## config.mk

```make
export PLATFORM = asap7
export DESIGN_NAME = seqdet_param
export DESIGN_NICKNAME = d
export VERILOG_FILES = /design/src/rtl/seqdet_param.sv
export SDC_FILE = /design/constraint.sdc
export NUM_CORES = 1
export LEC_CHECK = 0
export BUFFER_PORTS_ARGS = -buffer_cell BUFx2_ASAP7_75t_R
export CAP_MARGIN = 20
export CELL_PAD_IN_SITES_DETAIL_PLACEMENT = 0
export CELL_PAD_IN_SITES_GLOBAL_PLACEMENT = 1
export CORE_ASPECT_RATIO = 1.5
export CORE_MARGIN = 1.5
export CORE_UTILIZATION = 51
export CORNER = BC
export DETAILED_ROUTE_END_ITERATION = 8
export PLACE_DENSITY_LB_ADDON = 0.1
export SYNTH_ARGS = -nofsm -noshare
export SYNTH_HDL_FRONTEND = slang
export SYNTH_SLANG_ARGS = --single-unit
```

## constraint.sdc

```tcl
# times in ps, capacitances in fF
create_clock -name clock -period 350 [get_ports clock]
set_input_delay 105 -clock clock [delete_from_list [all_inputs] [get_ports clock]]
set_output_delay 105 -clock clock [all_outputs]
set_load 3 [all_outputs]
```

## src/rtl/seqdet_param.sv

```systemverilog
// Runtime-configurable serial pattern detector: compares the newest len accepted bits
// against the active pattern, pulses found_flag on each match and counts matches.
module seqdet_param #(
   parameter int MAX_LEN = 8,
   parameter int LEN_W   = $clog2(MAX_LEN + 1),
   parameter int CNT_W   = 8
) (
   input  logic               clock,
   input  logic               reset_n,
   input  logic               cfg_we,
   input  logic [MAX_LEN-1:0] cfg_pattern,
   input  logic [LEN_W-1:0]   cfg_len,
   input  logic               cfg_overlap,
   input  logic               cnt_clr,
   input  logic               data_valid,
   input  logic               data_in,
   output logic               found_flag,
   output logic [CNT_W-1:0]   match_count,
   output logic               cfg_err
);
   localparam logic [LEN_W-1:0]   MAX_LEN_L = LEN_W'(MAX_LEN);
   localparam logic [MAX_LEN-1:0] DEF_PAT   = MAX_LEN'(4'b1101);
   localparam logic [LEN_W-1:0]   DEF_LEN   = LEN_W'(4);

   typedef enum logic [1:0] {IDLE, FILLING, ARMED} state_t;

   state_t             state, state_nx;
   logic [MAX_LEN-1:0] pat_act;
   logic [LEN_W-1:0]   len_act;
   logic               ovl_act;
   // The incoming bit always completes the compare window, so only MAX_LEN-1 older bits are kept.
   logic [MAX_LEN-2:0] hist;
   logic [MAX_LEN-1:0] hist_nx;
   logic [LEN_W-1:0]   fill, fill_inc, fill_nx;
   logic               cfg_ok, cfg_bad, accept, armed, match;

   function automatic logic [LEN_W-1:0] sat_fill(input logic [LEN_W-1:0] f);
      return (f >= MAX_LEN_L) ? MAX_LEN_L : f + LEN_W'(1);
   endfunction

   function automatic logic [CNT_W-1:0] sat_cnt(input logic [CNT_W-1:0] c);
      return (&c) ? c : c + CNT_W'(1);
   endfunction

   function automatic logic [MAX_LEN-1:0] len_mask(input logic [LEN_W-1:0] l);
      logic [MAX_LEN-1:0] m;
      m = '0;
      for (int i = 0; i < MAX_LEN; i++) m[i] = (LEN_W'(i) < l);
      return m;
   endfunction

   always_comb begin
      cfg_ok   = cfg_we && (cfg_len != '0) && (cfg_len <= MAX_LEN_L);
      cfg_bad  = cfg_we && !cfg_ok;
      accept   = data_valid && !cfg_ok;
      hist_nx  = {hist, data_in};
      fill_inc = sat_fill(fill);
      armed    = (state == ARMED) || (fill_inc == len_act);
      match    = accept && armed &&
                 (((hist_nx ^ pat_act) & len_mask(len_act)) == '0);
      state_nx = state;
      fill_nx  = fill;
      if (cfg_ok) begin
         state_nx = IDLE;
         fill_nx  = '0;
      end else if (accept) begin
         if (match && !ovl_act) begin
            state_nx = IDLE;
            fill_nx  = '0;
         end else begin
            fill_nx  = fill_inc;
            state_nx = armed ? ARMED : FILLING;
         end
      end
   end

   // Registered state, config and outputs
   always_ff @(posedge clock or negedge reset_n) begin
      if (!reset_n) begin
         state       <= IDLE;
         fill        <= '0;
         hist        <= '0;
         pat_act     <= DEF_PAT;
         len_act     <= DEF_LEN;
         ovl_act     <= 1'b1;
         found_flag  <= 1'b0;
         cfg_err     <= 1'b0;
         match_count <= '0;
      end else begin
         state      <= state_nx;
         fill       <= fill_nx;
         found_flag <= match;
         cfg_err    <= cfg_bad;
         if (cfg_ok) begin
            pat_act <= cfg_pattern;
            len_act <= cfg_len;
            ovl_act <= cfg_overlap;
            hist    <= '0;
         end else if (accept) begin
            hist <= hist_nx[MAX_LEN-2:0];
         end
         if (cnt_clr)    match_count <= '0;
         else if (match) match_count <= sat_cnt(match_count);
      end
   end
endmodule

```

## asap7_excerpts/config.mk

```make
# Some lines of asap7/config.mk
# The design's config.mk overrides what is set with ?=.
export DONT_USE_CELLS          = *x1p*_ASAP7* *xp*_ASAP7*
export DONT_USE_CELLS          += SDF* ICG*
export IO_PLACER_H             ?= M4
export IO_PLACER_V             ?= M5
export PLACE_DENSITY ?= 0.60
export MIN_ROUTING_LAYER       ?= M2
export MIN_CLK_ROUTING_LAYER   ?= M4
export MAX_ROUTING_LAYER       ?= M7
```

## asap7_excerpts/tech.lef

```lef
# Some lines of asap7/lef/asap7_tech_1x_201209.lef
LAYER M1
  TYPE ROUTING ;
  DIRECTION VERTICAL ;
  PITCH 0.036 ;
  WIDTH 0.018 ;
END M1
LAYER M2
  TYPE ROUTING ;
  DIRECTION HORIZONTAL ;
  WIDTH 0.018 ;
  PITCH 0.045 0.036 ;
END M2
LAYER M3
  TYPE ROUTING ;
  DIRECTION VERTICAL ;
  PITCH 0.036 ;
  WIDTH 0.018 ;
END M3
LAYER M4
  TYPE ROUTING ;
  DIRECTION HORIZONTAL ;
  PITCH 0.048 ;
  WIDTH 0.024 ;
END M4
LAYER M5
  TYPE ROUTING ;
  DIRECTION VERTICAL ;
  PITCH 0.048 ;
  WIDTH 0.024 ;
END M5
LAYER M6
  TYPE ROUTING ;
  DIRECTION HORIZONTAL ;
  PITCH 0.064 ;
  WIDTH 0.032 ;
END M6
LAYER M7
  TYPE ROUTING ;
  DIRECTION VERTICAL ;
  PITCH 0.064 ;
  WIDTH 0.032 ;
  TYPE ROUTING ;
  DIRECTION VERTICAL ;
END M7
# Some lines of asap7/lef/asap7sc7p5t_28_R_1x_220121a.lef
SITE asap7sc7p5t
  CLASS CORE ;
  SIZE 0.054 BY 0.270 ;
END asap7sc7p5t
```

## asap7_excerpts/setRC.tcl

```tcl
# Some lines of asap7/setRC.tcl
# Resistance in kohm and capacitance in fF, per um of wire. Final timing uses extracted values instead.
set_layer_rc -layer M2 -resistance 4.62311E-02 -capacitance 1.84542E-01
set_layer_rc -layer M3 -resistance 3.63251E-02 -capacitance 1.53955E-01
set_layer_rc -layer M4 -resistance 2.03083E-02 -capacitance 1.89434E-01
set_layer_rc -layer M5 -resistance 1.93005E-02 -capacitance 1.71593E-01
set_layer_rc -layer M6 -resistance 1.18619E-02 -capacitance 1.76146E-01
set_layer_rc -layer M7 -resistance 1.25311E-02 -capacitance 1.47030E-01
set_wire_rc -signal -resistance 3.23151E-02 -capacitance 1.73323E-01
set_wire_rc -clock -resistance 5.13971E-02 -capacitance 1.44549E-01
```

## asap7_excerpts/cells.lib

```liberty
/* An excerpt, not the whole library; the values are those that the flow read. Cells: for some kinds
   of gate, the type with the most instances after synthesis of run 1. Some cells of the worst setup
   path after layout of run 1 are included. Delay tables are given for some arcs of that path, cut
   to the rows and columns near its slews and loads. Of an arc's conditions, only those that set its
   delay on the path are kept. All files have the units and conditions of the first. Other cells,
   attributes and tables are omitted. */
/* asap7/lib/NLDM/asap7sc7p5t_AO_RVT_FF_nldm_211120.lib.gz */
library (asap7sc7p5t_AO_RVT_FF_nldm_211120) {
  delay_model : table_lookup;
  capacitive_load_unit (1,ff);
  leakage_power_unit : "1pW";
  time_unit : "1ps";
  voltage_unit : "1V";
  nom_temperature : 0;
  nom_voltage : 0.77;
  operating_conditions (PVT_0P77V_0C) {
    process : 1;
    temperature : 0;
    voltage : 0.77;
  }
  lu_table_template (delay_template_7x7_x1) {
    variable_1 : input_net_transition;
    variable_2 : total_output_net_capacitance;
  }
  cell (AO21x2_ASAP7_75t_R) {
    area : 0.10206;
    pin (Y) {
      direction : output;
      function : "(A1 * A2) + (B)";
      timing () {
        related_pin : "B";
        timing_sense : positive_unate;
        timing_type : combinational;
        when : "(!A1 * !A2)";
        cell_rise (delay_template_7x7_x1) {
          index_1 ("10, 20, 40");
          index_2 ("1.44, 2.88");
          values ( \
            "13.3246, 15.5158", \
            "16.0023, 18.182", \
            "19.526, 21.7425" \
          );
        }
      }
    }
    pin (A1) {
      direction : input;
      capacitance : 0.619635;
    }
    pin (A2) {
      direction : input;
      capacitance : 0.635558;
    }
    pin (B) {
      direction : input;
      capacitance : 0.635811;
    }
  }
}
/* asap7/lib/NLDM/asap7sc7p5t_INVBUF_RVT_FF_nldm_220122.lib.gz */
library (asap7sc7p5t_INVBUF_RVT_FF_nldm_211120) {
  cell (INVx1_ASAP7_75t_R) {
    area : 0.04374;
    leakage_power () {
      value : 32.6162;
    }
    pin (Y) {
      direction : output;
      function : "!A";
    }
    pin (A) {
      direction : input;
      capacitance : 0.683716;
    }
  }
}
/* asap7/lib/NLDM/asap7sc7p5t_OA_RVT_FF_nldm_211120.lib.gz */
library (asap7sc7p5t_OA_RVT_FF_nldm_211120) {
  lu_table_template (delay_template_7x7_x1) {
    variable_1 : input_net_transition;
    variable_2 : total_output_net_capacitance;
  }
  cell (OA211x2_ASAP7_75t_R) {
    area : 0.11664;
    leakage_power () {
      value : 109.87;
    }
    pin (Y) {
      direction : output;
      function : "(A1 * B * C) + (A2 * B * C)";
      timing () {
        related_pin : "C";
        timing_sense : positive_unate;
        timing_type : combinational;
        when : "(A1 * A2 * B)";
        cell_fall (delay_template_7x7_x1) {
          index_1 ("40, 80, 160");
          index_2 ("1.44, 2.88");
          values ( \
            "39.046, 41.9706", \
            "51.105, 54.2167", \
            "68.6112, 72.0345" \
          );
        }
      }
    }
    pin (A1) {
      direction : input;
      capacitance : 0.541166;
    }
    pin (A2) {
      direction : input;
      capacitance : 0.570419;
    }
    pin (B) {
      direction : input;
      capacitance : 0.437017;
    }
    pin (C) {
      direction : input;
      capacitance : 0.447261;
    }
  }
}
/* asap7/lib/NLDM/asap7sc7p5t_SIMPLE_RVT_FF_nldm_211120.lib.gz */
library (asap7sc7p5t_SIMPLE_RVT_FF_nldm_250407) {
  lu_table_template (delay_template_7x7) {
    variable_1 : input_net_transition;
    variable_2 : total_output_net_capacitance;
  }
  cell (AND5x1_ASAP7_75t_R) {
    area : 0.11664;
    pin (Y) {
      direction : output;
      function : "(A * B * C * D * E)";
      timing () {
        related_pin : "E";
        timing_sense : positive_unate;
        timing_type : combinational;
        cell_rise (delay_template_7x7) {
          index_1 ("10, 20, 40, 80");
          index_2 ("5.76, 11.52");
          values ( \
            "43.8972, 59.8088", \
            "44.9093, 60.8201", \
            "46.409, 62.3741", \
            "48.3382, 64.4848" \
          );
        }
      }
    }
    pin (A) {
      direction : input;
      capacitance : 0.565781;
    }
    pin (B) {
      direction : input;
      capacitance : 0.521039;
    }
    pin (C) {
      direction : input;
      capacitance : 0.519626;
    }
    pin (D) {
      direction : input;
      capacitance : 0.519304;
    }
    pin (E) {
      direction : input;
      capacitance : 0.560405;
    }
  }
  cell (NAND2x1_ASAP7_75t_R) {
    area : 0.08748;
    cell_leakage_power : 73.0228;
    leakage_power () {
      value : 73.0228;
    }
    pin (Y) {
      direction : output;
      function : "(!A) + (!B)";
      timing () {
        related_pin : "A";
        timing_sense : negative_unate;
        timing_type : combinational;
        cell_rise (delay_template_7x7) {
          index_1 ("20, 40, 80");
          index_2 ("1.44, 2.88, 5.76");
          values ( \
            "14.6909, 18.764, 26.4519", \
            "19.5726, 24.8797, 33.49", \
            "26.6672, 33.6571, 44.9163" \
          );
        }
      }
    }
    pin (A) {
      direction : input;
      capacitance : 1.07898;
    }
    pin (B) {
      direction : input;
      capacitance : 1.08055;
    }
  }
  cell (OR3x1_ASAP7_75t_R) {
    area : 0.08748;
    pin (Y) {
      direction : output;
      function : "(A) + (B) + (C)";
      timing () {
        related_pin : "A";
        timing_sense : positive_unate;
        timing_type : combinational;
        cell_fall (delay_template_7x7) {
          index_1 ("5, 10");
          index_2 ("0.72, 1.44, 2.88, 5.76");
          values ( \
            "17.9991, 20.5635, 24.8166, 32.2026", \
            "19.2306, 21.7854, 26.045, 33.4353" \
          );
        }
      }
    }
    pin (A) {
      direction : input;
      capacitance : 0.653695;
    }
    pin (B) {
      direction : input;
      capacitance : 0.613187;
    }
    pin (C) {
      direction : input;
      capacitance : 0.646268;
    }
  }
}
/* asap7/lib/NLDM/asap7sc7p5t_SEQ_RVT_FF_nldm_220123.lib */
library (asap7sc7p5t_SEQ_RVT_FF_nldm_220123) {
  lu_table_template (delay_template_7x7) {
    variable_1 : input_net_transition;
    variable_2 : total_output_net_capacitance;
  }
  cell (DFFASRHQNx1_ASAP7_75t_R) {
    area : 0.37908;
    leakage_power () {
      value : 190.671;
    }
    pin (QN) {
      direction : output;
      function : "IQN";
      timing () {
        related_pin : "CLK";
        timing_sense : non_unate;
        timing_type : rising_edge;
        cell_fall (delay_template_7x7) {
          index_1 ("20, 40");
          index_2 ("5.76, 11.52");
          values ( \
            "60.73, 76.2625", \
            "64.8754, 80.4174" \
          );
        }
      }
    }
    pin (CLK) {
      direction : input;
      capacitance : 0.503152;
    }
    pin (D) {
      direction : input;
      capacitance : 0.623429;
    }
    pin (RESETN) {
      direction : input;
      capacitance : 0.802909;
    }
    pin (SETN) {
      direction : input;
      capacitance : 1.16446;
    }
    ff (IQN,IQNN) {
      clear : "!SETN";
      clocked_on : "CLK";
      next_state : "!D";
      preset : "!RESETN";
    }
  }
}
```

# After elaboration in Yosys (flattened, before gate mapping)

Index checks and enable logic that the tools add are counted.
W data, S select, Z words.

Register bits: 36
Output and inout bits: 10
Word-level logic and storage cells: 55

Add/sub/neg operators: 2
Magnitude comparators: 10
Equality and inequality tests: 3
Muxes and demuxes: 13
Bitwise logic cells: 2
Reduce and logical (&&, ||, !) cells: 16

Operator list:

| cell                  | number |
|---|---|
| $mux W8               | 3 |
| $lt A3 B4 Y1 const A  | 4 |
| $mux W4               | 4 |
| $mux W7               | 2 |
| $add A8 B1 Y8 const B | 1 |
| $and A8 B8 Y8         | 1 |
| $logic_not A8 Y1      | 1 |
| $lt A1 B4 Y1 const A  | 2 |
| $lt A2 B4 Y1 const A  | 2 |
| $mux W2               | 4 |
| $reduce_and A8 Y1     | 1 |
| $xor A8 B8 Y8         | 1 |
| $logic_and A1 B1 Y1   | 7 |
| $add A4 B1 Y4 const B | 1 |
| $eq A4 B4 Y1          | 1 |
| $ge A4 B4 Y1 const B  | 1 |
| $le A4 B4 Y1 const B  | 1 |
| $reduce_bool A2 Y1    | 2 |
| $reduce_bool A4 Y1    | 1 |
| $eq A2 B2 Y1 const B  | 1 |
| $logic_not A1 Y1      | 2 |
| $ne A2 B2 Y1 const B  | 1 |
| $reduce_and A2 Y1     | 1 |
| $logic_or A1 B1 Y1    | 1 |

# Logic depth before layout (Yosys ltp)

Gate-level depths: netlist of run 1.

Depth in word-level cells: 11
Gate-level depth with buffers: 8
Mapped depth without buffers: 7

# Worst setup path after synthesis of run 1

OpenSTA, ideal clock, no wires.

Kind: input-to-reg
From: in cfg_len[1]
To: reg match_count[3]
Setup time: 14.8 ps
Arrival: 263.6 ps
Required time: 335.2 ps
Path slack: 71.6 ps
Stages on the path: 7
Path through: OR3x1 > XNOR2x2 > OA211x2 > OA211x2 > AND5x1 > OR2x2 > AND3x2

Word-level cells in the longest chain between the ends: 9
Elaborated cells between the ends (all ways): 10
Classes of those cells: order compare: 1; reduce/logical: 9

Ends and longest elaborated chain:

| item                                                                 | RTL line | source |
|---|---|---|
| start: declaration                                                   | 12       | `input logic [LEN_W-1:0] cfg_len,` |
| parallel branches: the longest is 2 deep, another holds $le A4 B4 Y1 | n/a      |  |
| $logic_and A1 B1 Y1 (*)                                              | 53       | `cfg_ok = cfg_we && (cfg_len != '0) && (cfg_len <= MAX_LEN_L);` |
| $logic_not A1 Y1 (*)                                                 | 55       | `accept = data_valid && !cfg_ok;` |
| $logic_and A1 B1 Y1 (*)                                              | 55       |  |
| $logic_and A1 B1 Y1 (*) (2 in a row)                                 | 59       | `match = accept && armed &&` |
| $reduce_bool A2 Y1 (no source line) (*)                              | n/a      |  |
| $reduce_and A2 Y1 (no source line) (*)                               | n/a      |  |
| end signal: assignment                                               | 103      | `else if (match) match_count <= sat_cnt(match_count);` |
| end: declaration                                                     | 18       | `output logic [CNT_W-1:0] match_count,` |

Mark *: on every way between the ends.
A chain may end at the register's enable or synchronous reset.

# Final worst setup path of run 1

From: reg len_act[3]
To: reg fill[1]

Word-level cells in the longest chain between the ends: 8
Elaborated cells between the ends (all ways): 18
Classes of those cells: order compare: 8; eq/ne: 1; mux: 3; bitwise: 1; reduce/logical: 5

Ends and longest elaborated chain:

| item                                                    | RTL line | source |
|---|---|---|
| start: declaration                                      | 29       | `logic [LEN_W-1:0] len_act;` |
| start signal: assignment                                | 96       | `len_act <= cfg_len;` |
| $lt A1 B4 Y1, or another cell as far along              | 48       | `for (int i = 0; i < MAX_LEN; i++) m[i] = (LEN_W'(i) < l);` |
| $and A8 B8 Y8 or $logic_or A1 B1 Y1 (tied branches)     | 60, 58   |  |
| $logic_not A8 Y1 or $logic_and A1 B1 Y1 (tied branches) | 60, 59   |  |
| $logic_and A1 B1 Y1 (*)                                 | 59       |  |
| $logic_and A1 B1 Y1 (*)                                 | 67       | `if (match && !ovl_act) begin` |
| $mux W4 (*)                                             | 67       |  |
| $mux W4 (*)                                             | 66       | `end else if (accept) begin` |
| $mux W4 (*)                                             | 63       | `if (cfg_ok) begin` |
| end signal: assignment                                  | 91       | `fill <= fill_nx;` |
| end: declaration                                        | 34       | `logic [LEN_W-1:0] fill, fill_inc, fill_nx;` |

Mark *: on every way between the ends. The rest lies on a longest branch, timed or not. The select of a mux whose other input is x is not followed.

# Use of the excerpt's cells after synthesis of run 1

Instances and area:

| library cell     | number | area (sq um) |
|---|---|---|
| DFFASRHQNx1      | 36     | 13.647 |
| INVx1            | 27     | 1.181 |
| OA211x2          | 17     | 1.983 |
| NAND2x1          | 16     | 1.400 |
| OR3x1            | 5      | 0.437 |
| AND5x1           | 3      | 0.350 |
| AO21x2           | 1      | 0.102 |
| other types (25) | 95     | 10.702 |
| all cells        | 200    | 29.802 |

# Cell delays on the worst setup path of the routed design of run 1

Loads are pin plus wire capacitance. Wire resistance can move a delay away from a plain table lookup.

Kind: reg-to-reg
Clock arrival at the launching flip-flop: 37.9 ps

Arcs:

| library cell | arc       | transitions  | input wire delay (ps) | input transition (ps) | load (fF) | cell delay (ps) | output arrival (ps) |
|---|---|---|---|---|---|---|---|
| DFFASRHQNx1  | CLK -> QN | rise -> fall | 0.0                   | 25.0                  | 10.43     | 73.8            | 111.7 |
| OA211x2      | C -> Y    | fall -> fall | 0.8                   | 66.4                  | 0.58      | 45.2            | 157.7 |
| OA211x2      | A2 -> Y   | fall -> fall | 0.0                   | 10.3                  | 0.79      | 22.4            | 180.1 |
| OR3x1        | A -> Y    | fall -> fall | 0.1                   | 9.6                   | 1.64      | 22.2            | 202.4 |
| AO31x2       | A1 -> Y   | fall -> fall | 0.2                   | 13.4                  | 7.31      | 22.3            | 224.9 |
| NAND2x1      | A -> Y    | fall -> rise | 0.7                   | 22.4                  | 4.58      | 23.7            | 249.3 |
| AND5x1       | E -> Y    | rise -> rise | 0.8                   | 35.0                  | 0.73      | 32.1            | 282.1 |
| AO21x2       | B -> Y    | rise -> rise | 0.1                   | 13.1                  | 0.68      | 13.0            | 295.2 |

Arrival: 295.2 ps
Required time: 376.8 ps
Path slack: 81.6 ps

==> impl_metrics.yaml, run 1 <==
outcome:
  status: "finished, final reports clean"
detailed_routing:
  wl_per_cell_um: 1.585
  drt_iter0_drc: 14
  vias_per_cell: 5.773
  ant_nets: 0
  wirelength_um: 523
  first_pass_iters: 2
  drc: 0
  routed-via-count: 1905
logic_synthesis:
  synthAdderAreaFrac: 0
  synthCells: 200
  synthTopCellsByCount: "DFFASRHQNx1, INVx1, OA211x2"
  synth_seq_cells: 36
  ys_warn_count: 1
  yosys.area_share.simple: 0.1932
  yosys.area.top_type: "DFFASRHQNx1"
  synth-xor-area-share: 0.08708
  synth_top_area_frac: 0.4579
  ys_seq_area_frac: 0.4579
  dominantRegCellSynth: "DFFASRHQNx1"
  synth_comb_area_leader: "compound AO/OA/AOI/OAI gates"
  syn_area_per_cell_sq_um: 0.1490
  ys_top_cells_by_area: "DFFASRHQNx1, OA211x2, XNOR2x2, NAND2x1, AO21x1"
  syn_area_sq_um: 29.80
  synth.most_common_cell: "DFFASRHQNx1"
  synth_compound_area_frac: 0.1967
  synth_cell_types: 32
  async_reset_ff_frac: 1.000
sta:
  slew_headroom: 0.6067
  post-route-min-period_ps: 268.4
  max_freq_ghz: 3.725
  clock_skew_ps: 3.370
  slew_viol_final: 0
  worst_pin_slew_ps: 125.8
  setup_tns_ps: 0
  setup_viol: 0
  rsz0062_at_grt: "false"
  period_share: 0.7670
  final_hold_viol_count: 0
  setup_slack_ps: 81.57
die:
  initial_core_util: 0.5228
  die_h_um: 12.36
  core_area_sq_um: 57.01
  die_area_sq_um: 114.2
  pin_count: 29
  dieWidth_um: 9.241
  std_cell_rows: 34
power_and_ir_drop:
  peakVddDrop_uv: 2905
  pwr_density_cell_nw_per_um2: 10420
  leakagePower_uw: 0.01637
cts:
  cts_resized: 0
  cts_sinks: 36
  numCtsBuffers: 5
  postCtsHoldBufs: 0
  clk-insertion-delay-late_ps: 39
  ctsLongestPathBuffers: 2
  cts_root_buf: "BUFx2"
  cts_setup_buffers: 0
  clkTransAtPathRegs_ps: 26
  cts_tree: "built"
  htreeDepth: 2
worst_setup_path:
  cp_slowest_cell: "DFFASRHQNx1"
  cpPeakStageDelay_ps: 74
  cp.required_ps: 377
  critPathLaunchType: "register"
  cp_max_fo: 10
  critPathCaptureType: "register"
  worstPathArrival_ps: 295
  crit_start: "len_act[3]"
  crit_path_frequent_cell: "OA211x2"
  cp_cell_sequence: "OA211x2 > OA211x2 > OR3x1 > AO31x2 > NAND2x1 > AND5x1 > AO21x2"
  r2r-start: "len_act[3]"
  crit_type: "reg -> reg"
  path_buf_inv: 0
  path_delay_family: "compound AO/OA/AOI/OAI gates"
global_routing:
  grt_pass1_vias: 1853
  grt.overflow.total: 0
  grt_max_degree: 37
  grt_pass1_wl_um: 841
  gr-usage-all-layers: 0.05741
final_layout:
  drive_above_1_share: 0.3473
  antennaDiodeCount: 0
  fill_cells: 316
  final_nets: 280
  area_growth_pct: 18.78
  regArea_sq_um: 13.65
  multi_input_area_sq_um: 14.22
placed_design:
  io_buffers: 28
  place_ws_ps: 53.10
  dp_hpwl_um: 402.2
  place_congestion: 0.5328
worst_hold_path:
  hold_start: "match_count[7]"
  hp-class: "reg -> reg"
run:
  maxCapViolCount: 0
==> layout make-up <==
type / instances / area share
clock buffer: 6 / 0.01689
inverter: 27 / 0.03336
clock inverter: 2 / 0.004530
tie: 36 / 0.04448
timing repair buffer: 28 / 0.05766
multi-input combinational: 127 / 0.4016
tap: 68 / 0.05601
sequential: 36 / 0.3855
==> sequential cells by signal, summed over array words and instances, names as in the netlist <==
register	flops
match_count	8
pat_act	8
hist	7
fill	4
len_act	4
state	2
cfg_err	1
found_flag	1
ovl_act	1
==> cell usage in the layout (no fill, tap or decap) <==
master,Yosys,layout
AOI22x1,1,1
OA22x2,1,1
INVx1,27,27
OR2x2,2,2
OA21x2,5,5
XNOR2x1,2,2
BUFx2,7,33
TIEHIx1,1,36
BUFx12,0,1
OAI21x1,2,2
OR4x1,1,1
OR5x1,1,1
AOI21x1,3,3
NOR2x1,9,9
AO21x1,14,14
INVx3,0,1
AND5x1,3,3
XOR2x2,2,2
AO21x2,1,1
AND2x2,9,9
NOR3x1,3,3
AND3x2,1,1
AND4x2,1,1
OA211x2,17,17
AO31x2,4,4
AO32x1,2,2
NAND2x1,16,16
INVx4,0,1
DFFASRHQNx1,36,36
AND3x1,8,8
AND4x1,2,2
XNOR2x2,12,12
OR3x1,5,5
==> metal layers <==
layer	global-route usage	routed length (um)	vias up
M2	0.1085	186	1055
M5	0.02015	22	0
M7	0	0	-
M6	0	0	0
M1	-	-	758
M4	0.02173	37	20
M3	0.1279	277	72
==> stage by stage <==
| stage | std cells | utilization | hold slack [ps] | power [uW] | area, sq um |
|---|---|---|---|---|---|
| 6_report | 330 | 0.6210 | 42.22 | 368.9 | 35.40 |
| 5_1_grt | 330 | 0.6210 | 43.37 | 382.7 | 35.40 |
| 4_1_cts | 330 | 0.6210 | 42.32 | 371.2 | 35.40 |
| 3_5_place_dp | 322 | 0.6077 | 42.22 | 275.3 | 34.64 |
| 3_3_place_gp | 322 | 0.6077 | 41.43 | 274.7 | 34.64 |
| 2_1_floorplan | 235 | - | 39.75 | 261.2 | 31.33 |
==> path summary, 6_finish.rpt <==
check	end	depth (start not counted)	slack, ps
max in group asynchronous	pat_act[3]	1	209
worst max-delay path	fill[1]	7	82
worst min register to register	match_count[7]	1	42
worst max register to register	fill[1]	7	82
min in group asynchronous	fill[2]	1	81
worst min-delay path	match_count[7]	1	42
==> power breakdown <==
part	switching, uW	total, uW	internal [uW]
clock network	55.0	97.1	42.1
registers	22.3	157	134
logic	48.9	115	66.0
==> kinds of logic (layout without fill, tap and decap cells) <==
logic type,after synthesis,after routing
and+or+nand+nor,61,61
AOI/OAI and AO/OA,50,50
DFF,36,36
buffers and inverters,36,63
xor gates and xnor gates,16,16
other,1,36
No activity file was read; power rests on OpenSTA's default activity.
==> run 2: changes to the inputs <==
- CORE_UTILIZATION: 51 -> 42
- clock period: 350 -> 230 ps (I/O delays scaled with it)
==> run 2 against run 1 <==
Combinational power increased by 94%. Die area increased by 15%. Register-to-register slack worse by 81 ps. Final area increased by 11%. Clock skew hardly changed. Via count rose by 7.6%. Critical path depth rose by 1. Final cell count is 13% higher. Largest power group unchanged.
==> impl_metrics.yaml, run 2 (synthesized netlist as in run 1, its figures left out) <==
outcome:
  status: "finished, final reports clean"
sta:
  slew_headroom: 0.7125
  clock_skew_ps: 3.371
  slew_viol_final: 0
  max_freq_ghz: 4.353
  post-route-min-period_ps: 229.7
  setup_tns_ps: 0
  whs_ps: 36.70
  rsz0062_at_grt: "true"
  setup_slack_ps: 0.2853
  setup_viol: 0
  final_hold_viol_count: 0
  period_share: 0.9988
  worst_pin_slew_ps: 91.99
cts:
  htreeDepth: 2
  cts_root_buf: "BUFx2"
  ctsLongestPathBuffers: 2
  clkTransAtPathRegs_ps: 24
  cts_sinks: 36
  clk-insertion-delay-late_ps: 39
  numCtsBuffers: 5
  cts_tree: "built"
detailed_routing:
  wl_per_cell_um: 1.542
  m4WireLength_um: 34
  top_layer: "M5"
  drt_iter0_drc: 18
  wl_m3_um: 322
  routed-via-count: 2049
  drc: 0
  first_pass_iters: 2
  ant_nets: 0
  wl_m2_um: 198
  vias_per_cell: 5.493
  wirelength_um: 575
final_layout:
  drive_above_1_share: 0.4482
  reg_top3: "match_count: 8 flops, pat_act: 8 flops, hist: 7 flops"
  final_nets: 318
  stdcell_count: 373
  antennaDiodeCount: 0
  finish.utilization: 0.5740
  final_cell_mix: "DFFASRHQNx1, TIEHIx1, BUFx3"
  area_growth_pct: 31.95
global_routing:
  grt_max_degree: 25
  gr-usage-all-layers: 0.05464
  grt_pass1_wl_um: 917
  grt_pass1_vias: 2029
  grt.overflow.total: 0
die:
  dieWidth_um: 9.877
  std_cell_rows: 37
  initial_core_util: 0.4350
  core_area_sq_um: 68.51
  pin_count: 29
  die_h_um: 13.32
  die_area_sq_um: 131.5
power_and_ir_drop:
  pwr_density_cell_nw_per_um2: 15100
  leakagePower_uw: 0.02089
  peakVddDrop_uv: 3036
worst_setup_path:
  cpPeakStageDelay_ps: 58
  worstPathArrival_ps: 256
  path_delay_family: "simple AND/OR/NAND/NOR gates"
  critPathLaunchType: "register"
  cp_max_fo: 5
  cp_slowest_cell: "DFFASRHQNx1"
  cp.required_ps: 257
  crit_cells: 8
  cp_cell_sequence: "OR3x1 > AND3x1 > XNOR2x2 > AO31x2 > BUFx6f > AND3x2 > XNOR2x1 > AND2x2"
  path_buf_inv: 1
  crit_type: "reg -> reg"
  critPathCaptureType: "register"
  rr_worst_depth: 8
placed_design:
  dp_hpwl_um: 452.5
  place_ws_ps: -18.61
  io_buffers: 28
  place_congestion: 0.5171
  placed_cells: 360
run:
  maxCapViolCount: 0
worst_hold_path:
  min_delay_path_depth: 2
  hp-class: "in -> reg"
run 2: changes by cell type in the layout (fill, tap and decap cells not counted), moves of 2 or more:
cell	before	now
INVx2	0	2
INVx1	27	25
NAND2x1	16	14
BUFx3	0	36
BUFx6f	0	2
NAND2x2	0	2
run 2: worst register-to-register path: cells and delay by family, from the launching register on:
family | cells | stage delay, ps
AO/OA/AOI/OAI | 1 | 24
flip-flops | 1 | 58
XOR/XNOR | 2 | 37
buffers and inverters | 1 | 17
AND/OR/NAND/NOR | 4 | 82
run 2: cell type report:
| type | count | area [sq um] |
|---|---|---|
| Sequential cell | 36 | 13.65 |
| Multi-Input combinational cell | 127 | 14.58 |
| Tap cell | 74 | 2.158 |
| Tie cell | 36 | 1.575 |
| Clock buffer | 7 | 0.6707 |
| Fill cell | 410 | 29.19 |
| Inverter | 27 | 1.210 |
| Timing Repair Buffer | 66 | 5.482 |
run 2: through the flow:
step | total power [uW] | instance area [sq um]
floorplan | 398.7 | 31.57
global placement | 446.4 | 37.97
detailed placement | 447.1 | 37.97
CTS | 588.5 | 38.81
global route | 615.9 | 39.32
finish | 593.8 | 39.32
run 2: layer usage:
metal  track usage  vias to the layer above
M1               -                      833
M2          0.1000                     1135
M3          0.1229                       64
M4         0.02143                       17
M5         0.01986                        0
M6               0                        0
M7               0                        -
run 2: power breakdown:
group / leakage, uW / internal (uW) / switching, uW
Clock: 0.000489 / 64.1 / 75.7
Sequential: 0.00396 / 205 / 26.4
Combinational: 0.0164 / 131 / 92.5
Total: 0.0209 / 399 / 195
run 2: repair_timing:
item                                    in CTS  in global routing
pin swaps                                    3                  4
resized for setup                            0                  5
hold buffers                                 0                  0
endpoints found under the setup margin       7                  8
setup buffers                                2                  4
run 2: worst paths after layout:
path	from	to	slack, ps
setup / recovery	fill[1]	match_count[5]	0.3
hold / removal	cnt_clr	match_count[7]	37
setup reg to reg	fill[1]	match_count[5]	0.3
hold reg to reg	match_count[7]	match_count[7]	43
max in group asynchronous	reset_n	fill[1]	138
min in group asynchronous	reset_n	len_act[3]	38
==> run 3: changes to the inputs <==
- BUFFER_PORTS_ARGS: -buffer_cell BUFx2_ASAP7_75t_R -> not set
- CORE_UTILIZATION: 42 -> 46
- DONT_BUFFER_PORTS: not set -> 1
==> run 3 against run 2 <==
The run now ends with negative setup slack unresolved. Sequential power about the same. Sequential cell count unchanged. Total power down 1.4%. Register-to-register slack worse by 3 ps.
==> impl_metrics.yaml, run 3 (synthesized netlist as in run 1, its figures left out) <==
outcome:
  status: "finished, violations left"
  violations: "negative setup slack"
worst_setup_path:
  cp_max_fo: 8
  crit_cells: 8
  critPathCaptureType: "register"
  r2r_setup_slack_ps: -3
  crit_start: "len_act[3]"
  path_delay_family: "simple AND/OR/NAND/NOR gates"
  path_buf_inv: 1
  cp.required_ps: 258
  cp_cell_sequence: "BUFx6f > AND2x2 > AO21x1 > AND3x1 > OA211x2 > AND5x2 > OR2x2 > AND3x2"
  critPathLaunchType: "register"
  cp_slowest_cell: "DFFASRHQNx1"
  crit_type: "reg -> reg"
  rr_worst_depth: 8
  crit_path_end: "match_count[3]"
  r2r-start: "len_act[3]"
  cpPeakStageDelay_ps: 52
  rr_endpoint: "match_count[3]"
  worstPathArrival_ps: 260
final_layout:
  final_cell_mix: "DFFASRHQNx1, TIEHIx1, BUFx3"
  reg_top3: "match_count: 8 flops, pat_act: 8 flops, hist: 7 flops"
  area_growth_pct: 23.53
  final_nets: 283
  antennaDiodeCount: 0
  multi_input_area_sq_um: 14.68
  drive_above_1_share: 0.3736
  finish.utilization: 0.5797
  final_cell_area_sq_um: 36.81
  stdcell_count: 337
  fill_cells: 347
  regArea_sq_um: 13.65
cts:
  ctsLongestPathBuffers: 2
  numCtsBuffers: 5
  htreeDepth: 2
  cts_root_buf: "BUFx2"
  clkTransAtPathRegs_ps: 27
  cts_tree: "built"
  cts_sinks: 36
  clk-insertion-delay-late_ps: 39
  postCtsHoldBufs: 0
sta:
  worst_pin_slew_ps: 62.20
  rsz0062_at_grt: "true"
  clock_skew_ps: 3.717
  slew_headroom: 0.8056
  max_freq_ghz: 4.299
  setup_slack_ps: -2.587
  post-route-min-period_ps: 232.6
  final_hold_viol_count: 0
  setup_viol: 1
  period_share: 1.011
  slew_viol_final: 0
die:
  std_cell_rows: 36
  core_area_sq_um: 63.51
  die_area_sq_um: 123.1
  die_h_um: 12.86
  initial_core_util: 0.4692
  pin_count: 29
  dieWidth_um: 9.571
global_routing:
  grt_busiest_layer: "M3"
  grt_pass1_vias: 1978
  grtUsagem3: 0.1383
  use_m2: 0.1055
  grt_pass1_wl_um: 926
  use_m4: 0.02165
  grt_max_degree: 37
  grt.overflow.total: 0
  gr-usage-all-layers: 0.05929
detailed_routing:
  drt_iter0_drc: 32
  vias_per_cell: 5.929
  first_pass_iters: 2
  wirelength_um: 586
  wl_per_cell_um: 1.739
  drc: 0
  routed-via-count: 1998
  ant_nets: 0
placed_design:
  io_buffers: 0
  placed_cells: 319
  placed_area_sq_um: 34.85
  place_ws_ps: -10.65
  place_congestion: 0.5403
  dp_hpwl_um: 454.8
power_and_ir_drop:
  pwr_density_cell_nw_per_um2: 15900
  peakVddDrop_uv: 4361
  leakagePower_uw: 0.01880
  power.total_uw: 585.3
run:
  maxCapViolCount: 0
worst_hold_path:
  hp-class: "in -> async"
==> run 3: worst register-to-register path, stage by stage, from the launching register on <==
cell and delay (ps):
DFFASRHQNx1 52, BUFx6f 20, AND2x2 21, AO21x1 16, AND3x1 21, OA211x2 27
AND5x2 33, OR2x2 15, AND3x2 20
==> run 3: metrics by stage <==
stage | setup TNS [ps] | hold WS, ps
after floorplan | -23.83 | 39.75
after global placement | -37.29 | 42.04
after detailed placement | -49.62 | 42.68
after CTS | -1.353 | 6.087
after global routing | -19.88 | 5.818
final | -2.587 | 7.633
==> run 3: cell type report <==
class,count,share of cell area
clock buffers,7,0.01941
multi-input cells,127,0.3988
repair buffers,31,0.07683
flip-flops and latches,36,0.3707
clock inverters,1,0.001980
well taps,72,0.05703
inverters,27,0.03248
tie cells,36,0.04277
==> run 3: what timing repair did <==
| action | CTS | global route |
|---|---|---|
| setup buffers | 9 | 1 |
| setup endpoints to repair | 7 | 7 |
| pin swaps | 9 | 6 |
| resized for setup | 3 | 1 |
==> run 3: worst min-delay path by stage <==
stage | startpoint | to | slack, ps
2_1_floorplan | match_count[7] | match_count[7] | 40
3_3_place_gp | match_count[7] | match_count[7] | 42
3_5_place_dp | match_count[7] | match_count[7] | 43
4_1_cts | reset_n | ovl_act | 6
5_1_grt | reset_n | cfg_err | 6
6_report | reset_n | ovl_act | 8
==> run 3: metal layers <==
layer / part of all wire / routed length [um] / vias to the layer above
M7: 0 / 0 / -
M6: 0 / 0 / 0
M5: 0.039 / 23 / 0
M4: 0.067 / 39 / 19
M3: 0.56 / 331 / 99
M2: 0.33 / 192 / 1115
M1: - / - / 765
==> run 3: report_power, final <==
part	internal (uW)	switching, uW
clock network	70.7	80.5
logic	119	86.5
registers	204	24.5
